**config.mk**
```make
export PLATFORM = asap7
export DESIGN_NAME = gcd_iter
export DESIGN_NICKNAME = d
export VERILOG_FILES = /design/src/rtl/gcd_iter.sv
export SDC_FILE = /design/constraint.sdc
export NUM_CORES = 1
export LEC_CHECK = 0
export BUFFER_PORTS_ARGS = -buffer_cell BUFx3_ASAP7_75t_R
export CORE_MARGIN = 1
export CORE_UTILIZATION = 61
export CORNER = BC
export CTS_CLUSTER_SIZE = 12
export DETAILED_ROUTE_END_ITERATION = 16
export PLACE_DENSITY = 0.86
export SLEW_MARGIN = 5
export SYNTH_ARGS = -nofsm -noshare
export SYNTH_HDL_FRONTEND = slang
export SYNTH_SLANG_ARGS = --single-unit
```
**constraint.sdc**
```tcl
# times in ps, capacitances in fF
create_clock -name clk -period 995 [get_ports clk]
set_input_delay 99.5 -clock clk [delete_from_list [all_inputs] [get_ports clk]]
set_output_delay 99.5 -clock clk [all_outputs]
set_load 3 [all_outputs]
```
**src/rtl/gcd_iter.sv**
```systemverilog
// Iterative GCD engine: subtractive Euclid or binary (Stein) algorithm, one step per clock,
// with valid/ready handshakes on the operand and result sides and a saturating cycle counter.
module gcd_iter #(
    parameter int WL = 8,
    parameter int CW = 16
) (
    input  logic          clk,
    input  logic          rst_b,
    input  logic          ops_val,
    output logic          ops_rdy,
    input  logic [WL-1:0] op_a,
    input  logic [WL-1:0] op_b,
    input  logic          mode,
    output logic          res_val,
    input  logic          res_rdy,
    output logic [WL-1:0] res,
    output logic [CW-1:0] res_cycles,
    output logic          busy
);

    // K counts common factors of two; it can never exceed WL-1 but is sized to hold WL.
    localparam int KW = $clog2(WL + 1);

    typedef enum logic [1:0] {
        S_IDLE = 2'd0,
        S_CALC = 2'd1,
        S_DONE = 2'd2
    } state_t;

    state_t          r_state;
    state_t          w_state_next;

    logic [WL-1:0]   r_a;
    logic [WL-1:0]   r_b;
    logic [KW-1:0]   r_k;
    logic [CW-1:0]   r_cnt;
    logic            r_mode;
    logic [WL-1:0]   r_res;
    logic [CW-1:0]   r_res_cycles;

    logic [WL-1:0]   w_a_next;
    logic [WL-1:0]   w_b_next;
    logic [KW-1:0]   w_k_next;
    logic [CW-1:0]   w_cnt_inc;
    logic [WL-1:0]   w_res_calc;
    logic            w_finish;
    logic            w_ops_fire;
    logic            w_res_fire;

    assign w_ops_fire = ops_val && ops_rdy;
    assign w_res_fire = res_val && res_rdy;
    assign w_cnt_inc  = (r_cnt == {CW{1'b1}}) ? r_cnt : r_cnt + CW'(1);

    // One algorithm step, evaluated every cycle; only committed while in CALC.
    always_comb begin
        w_a_next   = r_a;
        w_b_next   = r_b;
        w_k_next   = r_k;
        w_res_calc = r_res;
        w_finish   = 1'b0;
        if (!r_mode) begin
            if (r_b == '0) begin
                w_finish   = 1'b1;
                w_res_calc = r_a;
            end else if (r_a < r_b) begin
                w_a_next = r_b;
                w_b_next = r_a;
            end else begin
                w_a_next = r_a - r_b;
            end
        end else begin
            if (r_a == '0) begin
                w_finish   = 1'b1;
                w_res_calc = r_b << r_k;
            end else if (r_b == '0) begin
                w_finish   = 1'b1;
                w_res_calc = r_a << r_k;
            end else if (!r_a[0] && !r_b[0]) begin
                w_a_next = r_a >> 1;
                w_b_next = r_b >> 1;
                w_k_next = r_k + KW'(1);
            end else if (!r_a[0]) begin
                w_a_next = r_a >> 1;
            end else if (!r_b[0]) begin
                w_b_next = r_b >> 1;
            end else if (r_a >= r_b) begin
                w_a_next = r_a - r_b;
            end else begin
                w_b_next = r_b - r_a;
            end
        end
    end

    always_ff @(posedge clk or negedge rst_b) begin
        if (!rst_b) begin
            r_state <= S_IDLE;
        end else begin
            r_state <= w_state_next;
        end
    end

    always_comb begin
        w_state_next = r_state;
        case (r_state)
            S_IDLE:  if (w_ops_fire) w_state_next = S_CALC;
            S_CALC:  if (w_finish)   w_state_next = S_DONE;
            S_DONE:  if (w_res_fire) w_state_next = S_IDLE;
            default: w_state_next = S_IDLE;
        endcase
    end

    always_comb begin
        ops_rdy = (r_state == S_IDLE);
        res_val = (r_state == S_DONE);
        busy    = (r_state != S_IDLE);
    end

    // Operands latch only on the handshake; the result pair latches only on the finishing step.
    always_ff @(posedge clk or negedge rst_b) begin
        if (!rst_b) begin
            r_a          <= '0;
            r_b          <= '0;
            r_k          <= '0;
            r_cnt        <= '0;
            r_mode       <= 1'b0;
            r_res        <= '0;
            r_res_cycles <= '0;
        end else if (w_ops_fire) begin
            r_a    <= op_a;
            r_b    <= op_b;
            r_mode <= mode;
            r_k    <= '0;
            r_cnt  <= '0;
        end else if (r_state == S_CALC) begin
            r_a   <= w_a_next;
            r_b   <= w_b_next;
            r_k   <= w_k_next;
            r_cnt <= w_cnt_inc;
            if (w_finish) begin
                r_res        <= w_res_calc;
                r_res_cycles <= w_cnt_inc;
            end
        end
    end

    assign res        = r_res;
    assign res_cycles = r_res_cycles;

endmodule

```
==> results_dict.tcl, run 1 <==
set metrics [dict create \
    relSlewSlack_pct 49.36 \
    yosysWarnings 1 \
    worst_pin_slew_ps 162.1 \
    hold_viol 0 \
    clk_latency_ps 46 \
    crit_type "flip-flop to flip-flop" \
    clock_path_buffers 2 \
    cp-start-kind "flip-flop" \
    finalSetupViolations 0 \
    area_growth_pct 10.54 \
    dr.pass1.iters 4 \
    max_freq_ghz 2.571 \
    root_buffer "BUFx4" \
    whs_endpoint "res[1]$_DFFE_PN0P_" \
    coreArea_um2 112.6 \
    seq_power_share_pct 24.5 \
    start_util_pct 62.28 \
    place.gp.congestion 0.5538 \
    worstHoldStart "res[1]$_DFFE_PN0P_" \
    num_vias 5367 \
    wire_per_inst_um 2.145 \
    grt_use_total_pct 11.11 \
    arrival_ps 430 \
    ant_nets 0 \
    power.switching_uw 373.9 \
    grt_overflow_total 0 \
    final_layout_size_suffix_gt1_share_pct 34.59 \
    drt_wl_total_mm 1.476 \
    numCtsBuffers 9 \
    p_clk_share_pct 9.5 \
    cts_resized 0 \
    synth-seq-cells 63 \
    m3_usage_pct 23.47 \
    crit_chain "INVx1, NAND2x1, FAx1, INVx1, MAJx2, AO221x1, OA211x2, OR2x6, AOI221x1, OA211x2, AO21x2" \
    design_area_um2 77.51 \
    grt_pass1_wl_mm 2.358 \
    critPathBufInv 2 \
    cts.clk_slew.worst_paths_ps 15 \
    fin_nets 629 \
    ctsHtreeMaxLevel 3 \
    die_h_um 12.72 \
    portBuffers 47 \
    drc 0 \
    ir_drop_mv 4.030 \
    core.rowCount 39 \
    holdBufCountCts 0 \
    dpl-instance-area_um2 75.58 \
    io_pins 48 \
    end_kind "flip-flop" \
    p_leak_nw 41.23 \
    synth_top_area_share_pct 34.06 \
    ys_seq_area_share_pct 34.06 \
    avgSynthCellArea_um2 0.1336 \
    synth_cell_types 49 \
    dpl.hpwl_mm 1.081 \
    min_path_cells 1 \
    slew_viol_final 0 \
    hp-class "flip-flop to flip-flop" \
    die-area_um2 161.8 \
    synthTopCellsByArea "DFFASRHQNx1 34%, OA21x2 5.4%, AO21x1 4.4%" \
    busiest_layer "M2" \
    slowest_delay_ps 75 \
    grt_use_m2_pct 25.21 \
    slowest_stage "DFFASRHQNx1" \
    first_global_vias 4808 \
    outcome "completed" \
    power_density_mw_per_mm2 11010 \
    combPwrFrac_pct 66.1 \
    path_max_fanout 13 \
    final.setup.tns_ps 0 \
    r2r_cells 11 \
    yosysTopAreaCell "DFFASRHQNx1" \
    syn_inst 525 \
    timing.rr.start "r_b[0]$_DFFE_PN0P_" \
    required_ps 1036 \
    swShare_pct 43.82 \
    grt_use_m4_pct 3.467 \
    tritoncts "built" \
    post-route-min-period_ps 389.0 \
    max_cap_viol_count 0 \
    reg2reg_setup_slack_ps 606 \
    synthesis.area_um2 70.12 \
    clock_sinks 63 \
    grt_max_degree 64 \
    die_x_um 12.72 \
    vias_per_cell 7.801 \
    crit_family "compound AO/OA/AOI/OAI gates" \
    rsz0062_at_grt "no" \
    r2r_end "r_b[2]$_DFFE_PN0P_" \
    fillers 611 \
    postCtsSetupRepairBufs 0 \
    skew_ps 3.727 \
    drtIter0Drc 137 \
    power.internal_uw 479.2 \
    diodes 0 \
    period_share_pct 39.10 \
]
worst reg2reg max path, stage by stage, from the launching register on:
cell and delay (ps):
DFFASRHQNx1 75, INVx1 33, NAND2x1 21, FAx1 27
INVx1 15, MAJx2 21, AO221x1 21, OA211x2 32
OR2x6 23, AOI221x1 46, OA211x2 50, AO21x2 18
layout make-up:
cell class,count,area (µm²),share of cell area (%)
clock buffer,15,1.837,2.370
clock inverter,1,0.08748,0.1129
inverter,59,2.814,3.631
multi-input combinational,362,39.75,51.28
sequential,63,23.88,30.81
tap,78,2.274,2.935
tie,63,2.756,3.555
timing repair buffer,47,4.112,5.305
Yosys cell counts (all sizes together):
| cell type | n |
|---|---|
| DFFASRHQN | 63 |
| INV | 59 |
| BUF | 40 |
| AO21 | 38 |
| OA21 | 37 |
| NAND2 | 33 |
| OR3 | 32 |
| OAI21 | 26 |
| OA211 | 20 |
| AND2 | 18 |
| AND3 | 17 |
| NOR2 | 17 |
| XOR2 | 14 |
| XNOR2 | 13 |
| AO221 | 12 |
| AOI21 | 12 |
| MAJ | 12 |
| OR2 | 12 |
| AO32 | 11 |
| OR4 | 9 |
| AO22 | 6 |
| AND4 | 5 |
| FA | 3 |
| AO31 | 2 |
| AOI22 | 2 |
| NAND3 | 2 |
| OA222 | 2 |
| OAI22 | 2 |
| AO222 | 1 |
| AO33 | 1 |
| AOI221 | 1 |
| NOR3 | 1 |
| OR5 | 1 |
| TIEHI | 1 |
cells by family after synthesis:
family | Yosys count | share of synthesized area (%)
buffers and inverters | 99 | 9.191
AND/OR/NAND/NOR | 147 | 19.30
other | 1 | 0.06238
adder cells (fa/ha/maj) | 15 | 3.140
flip-flops | 63 | 34.06
XOR/XNOR | 27 | 6.176
AO/OA/AOI/OAI | 173 | 28.07
cell usage in the layout, fill, tap and decap left out, types with 12 or more instances in the layout:
cell type and n:
DFFASRHQNx1 63, AND3x1 17, XOR2x2 14, OA21x2 37
OA211x2 20, AO21x1 35, AND2x2 18, XNOR2x2 13
OAI21x1 26, INVx1 54, NAND2x1 33, AOI21x1 12
TIEHIx1 63, BUFx3 47, OR3x1 29, NOR2x1 16
per-layer routing:
layer,vias up,wire length (µm)
M7,-,0
M6,0,0
M5,0,26
M4,41,192
M3,464,762
M2,2933,495
M1,1929,-
state kept, by name (all words and copies together) (netlist names):
signal      count
r_a             8
r_b             8
r_cnt          16
r_k             4
r_mode          1
r_state         2
res             8
res_cycles     16
power groups by stage:
stage / Clock [mW] / Sequential, mW / Combinational, mW
floorplan: 0 / 0.163 / 0.554
global placement: 0 / 0.208 / 0.550
detailed placement: 0 / 0.210 / 0.556
CTS: 0.0811 / 0.207 / 0.558
global route: 0.0845 / 0.212 / 0.580
finish: 0.0806 / 0.209 / 0.564
worst max-delay path by stage:
stage / start / depth (start not counted) / endpoint
after floorplan: r_a[0]$_DFFE_PN0P_ / 14 / r_a[2]$_DFFE_PN0P_
after global placement: r_b[0]$_DFFE_PN0P_ / 11 / r_b[2]$_DFFE_PN0P_
after detailed placement: r_b[0]$_DFFE_PN0P_ / 11 / r_b[2]$_DFFE_PN0P_
after CTS: r_b[0]$_DFFE_PN0P_ / 11 / r_b[2]$_DFFE_PN0P_
after global routing: r_b[0]$_DFFE_PN0P_ / 11 / r_b[2]$_DFFE_PN0P_
final: r_b[0]$_DFFE_PN0P_ / 11 / r_b[2]$_DFFE_PN0P_
through the flow:
step | hold WS [ps] | setup slack, ps | cells | total power [mW] | utilization (%)
4_1_cts | 40.05 | 614.4 | 688 | 0.8462 | 68.84
6_report | 39.91 | 606.0 | 688 | 0.8531 | 68.84
3_5_place_dp | 39.84 | 618.7 | 672 | 0.7662 | 67.13
5_1_grt | 41.07 | 600.4 | 688 | 0.8767 | 68.84
3_3_place_gp | 39.39 | 625.6 | 672 | 0.7580 | 67.13
2_1_floorplan | 38.04 | 661.9 | 587 | 0.7172 | -
Power figures use the tool's default switching activity.
==> run 2: changes to the inputs <==
==> constraint.sdc (replaced) <==
# times in ps, capacitances in fF
create_clock -name clk -period 385 [get_ports clk]
set_input_delay 38.5 -clock clk [delete_from_list [all_inputs] [get_ports clk]]
set_output_delay 38.5 -clock clk [all_outputs]
set_load 3 [all_outputs]
==> results_dict.tcl, run 2 (synthesis gave the netlist of run 1 again) <==
set metrics [dict create \
    drtIter0Drc 203 \
    wire_per_inst_um 2.124 \
    drc 0 \
    start_util_pct 62.28 \
    dr.pass1.iters 4 \
    postCtsSetupRepairBufs 0 \
    reg2reg_setup_slack_ps 49 \
    ctsHtreeMaxLevel 3 \
    vias_per_cell 7.669 \
    min_path_cells 2 \
    cts_resized 0 \
    relSlewSlack_pct 49.72 \
    path_max_fanout 8 \
    die_x_um 12.72 \
    drt_wl_total_mm 1.489 \
    root_buffer "BUFx4" \
    combPwrFrac_pct 69.5 \
    power.internal_mw 1.240 \
    fin_nets 642 \
    tritoncts "built" \
    area_growth_pct 12.02 \
    diodes 0 \
    hp-class "input pin to flip-flop" \
    r2r_cells 11 \
    grt_overflow_total 0 \
    dpl.hpwl_mm 1.112 \
    clock_path_buffers 2 \
    cts.clk_slew.worst_paths_ps 17 \
    ir_drop_mv 11.12 \
    max_cap_viol_count 0 \
    design_area_um2 78.54 \
    coreArea_um2 112.6 \
    swShare_pct 44.09 \
    ant_nets 0 \
    power_density_mw_per_mm2 28230 \
    finalSetupViolations 0 \
    r2r_end "r_b[2]$_DFFE_PN0P_" \
    rsz0062_at_grt "no" \
    period_share_pct 87.30 \
    hold_viol 0 \
    io_pins 48 \
    grt_max_degree 64 \
    slew_viol_final 0 \
    num_vias 5376 \
    seq_area_um2 23.88 \
    grt_pass1_wl_mm 2.410 \
    multiInputGateArea_um2 39.75 \
    worstHoldStart "mode" \
    seq_power_share_pct 21.5 \
    slowest_delay_ps 50 \
    arrival_ps 378 \
    die-area_um2 161.8 \
    slowest_stage "OA211x2" \
    crit_type "flip-flop to flip-flop" \
    cp-start-kind "flip-flop" \
    max_freq_ghz 2.975 \
    final_cell_mix "63 x DFFASRHQNx1, 63 x TIEHIx1, 60 x BUFx3" \
    crit_chain "INVx1, NAND2x1, FAx1, INVx1, MAJx2, AO221x1, OA211x2, OR2x6, AOI221x1, OA211x2, AO21x2" \
    holdBufCountCts 0 \
    end_kind "flip-flop" \
    p_clk_share_pct 9.0 \
    final.setup.tns_ps 0 \
    first_global_vias 4887 \
    clock_sinks 63 \
    final_layout_size_suffix_gt1_share_pct 35.96 \
    clk_latency_ps 46 \
    skew_ps 3.013 \
    power.switching_uw 977.7 \
    die_h_um 12.72 \
    portBuffers 47 \
    post-route-min-period_ps 336.1 \
    worst_pin_slew_ps 160.9 \
    grt_use_total_pct 11.32 \
    numCtsBuffers 9 \
    p_leak_nw 42.16 \
    timing.rr.start "r_b[0]$_DFFE_PN0P_" \
    whs_endpoint "r_mode$_DFFE_PN0P_" \
    core.rowCount 39 \
    place.gp.congestion 0.5514 \
    outcome "completed" \
    dpl-instance-area_um2 76.72 \
    required_ps 427 \
    fillers 581 \
]
-- run 2: cell types whose count changed in the layout (fill, tap and decap cells not counted) --
cell and change:
BUFx3 +13, INVx4 -1, INVx3 +3, BUFx2 -3
INVx5 +1, BUFx8 +2, BUFx12 -2
-- run 2: worst max-delay path by stage --
stage,end,depth (start not counted),from
finish,r_b[2]$_DFFE_PN0P_,11,r_b[0]$_DFFE_PN0P_
global route,r_b[2]$_DFFE_PN0P_,11,r_b[0]$_DFFE_PN0P_
CTS,r_b[2]$_DFFE_PN0P_,11,r_b[0]$_DFFE_PN0P_
detailed placement,r_b[1]$_DFFE_PN0P_,11,r_b[0]$_DFFE_PN0P_
global placement,r_b[2]$_DFFE_PN0P_,11,r_b[0]$_DFFE_PN0P_
floorplan,r_a[2]$_DFFE_PN0P_,14,r_a[0]$_DFFE_PN0P_
-- run 2: layout make-up --
| cell class | instances | area share, % |
|---|---|---|
| sequential | 63 | 30.41 |
| tie | 63 | 3.508 |
| tap | 78 | 2.896 |
| multi-input combinational | 362 | 50.60 |
| clock buffer | 12 | 1.912 |
| timing repair buffer | 60 | 6.683 |
| inverter | 59 | 3.583 |
| clock inverter | 4 | 0.4084 |
-- run 2: worst max-delay path, delay by kind of cell, from the launching register on --
kind | cells | cell delay [ps]
and+or+nand+nor | 2 | 40
buffers and inverters | 2 | 32
AOI/OAI and AO/OA | 5 | 168
adders and majority gates | 2 | 44
DFF | 1 | 44
-- run 2: metal layers --
metal  global-route usage, %  vias to the layer above  wire length, µm
M1                         -                     1955                -
M4                     2.808                       40              194
M5                     2.345                        2               25
M6                         0                        0                0
M7                         0                        -                0
M3                     24.36                      461              785
M2                     25.52                     2918              483
-- run 2: power by group through the flow --
stage | combinational, mW | clock (mW) | sequential, mW
2_1_floorplan | 1.43 | 0 | 0.421
3_3_place_gp | 1.51 | 0 | 0.479
3_5_place_dp | 1.53 | 0 | 0.482
4_1_cts | 1.53 | 0.198 | 0.476
5_1_grt | 1.59 | 0.207 | 0.484
6_report | 1.54 | 0.198 | 0.477
-- run 2: per-stage QoR --
stage          total power, mW  util, %  hold WS (ps)  cells  setup slack [ps]
6_report                 2.217    69.76         3.644    701             48.90
2_1_floorplan            1.853        -         21.60    587             51.94
3_5_place_dp             2.008    68.14         39.96    685             58.44
4_1_cts                  2.205    69.76         3.630    701             53.92
5_1_grt                  2.280    69.76         2.315    701             41.05
3_3_place_gp             1.987    68.14         39.35    685             61.28
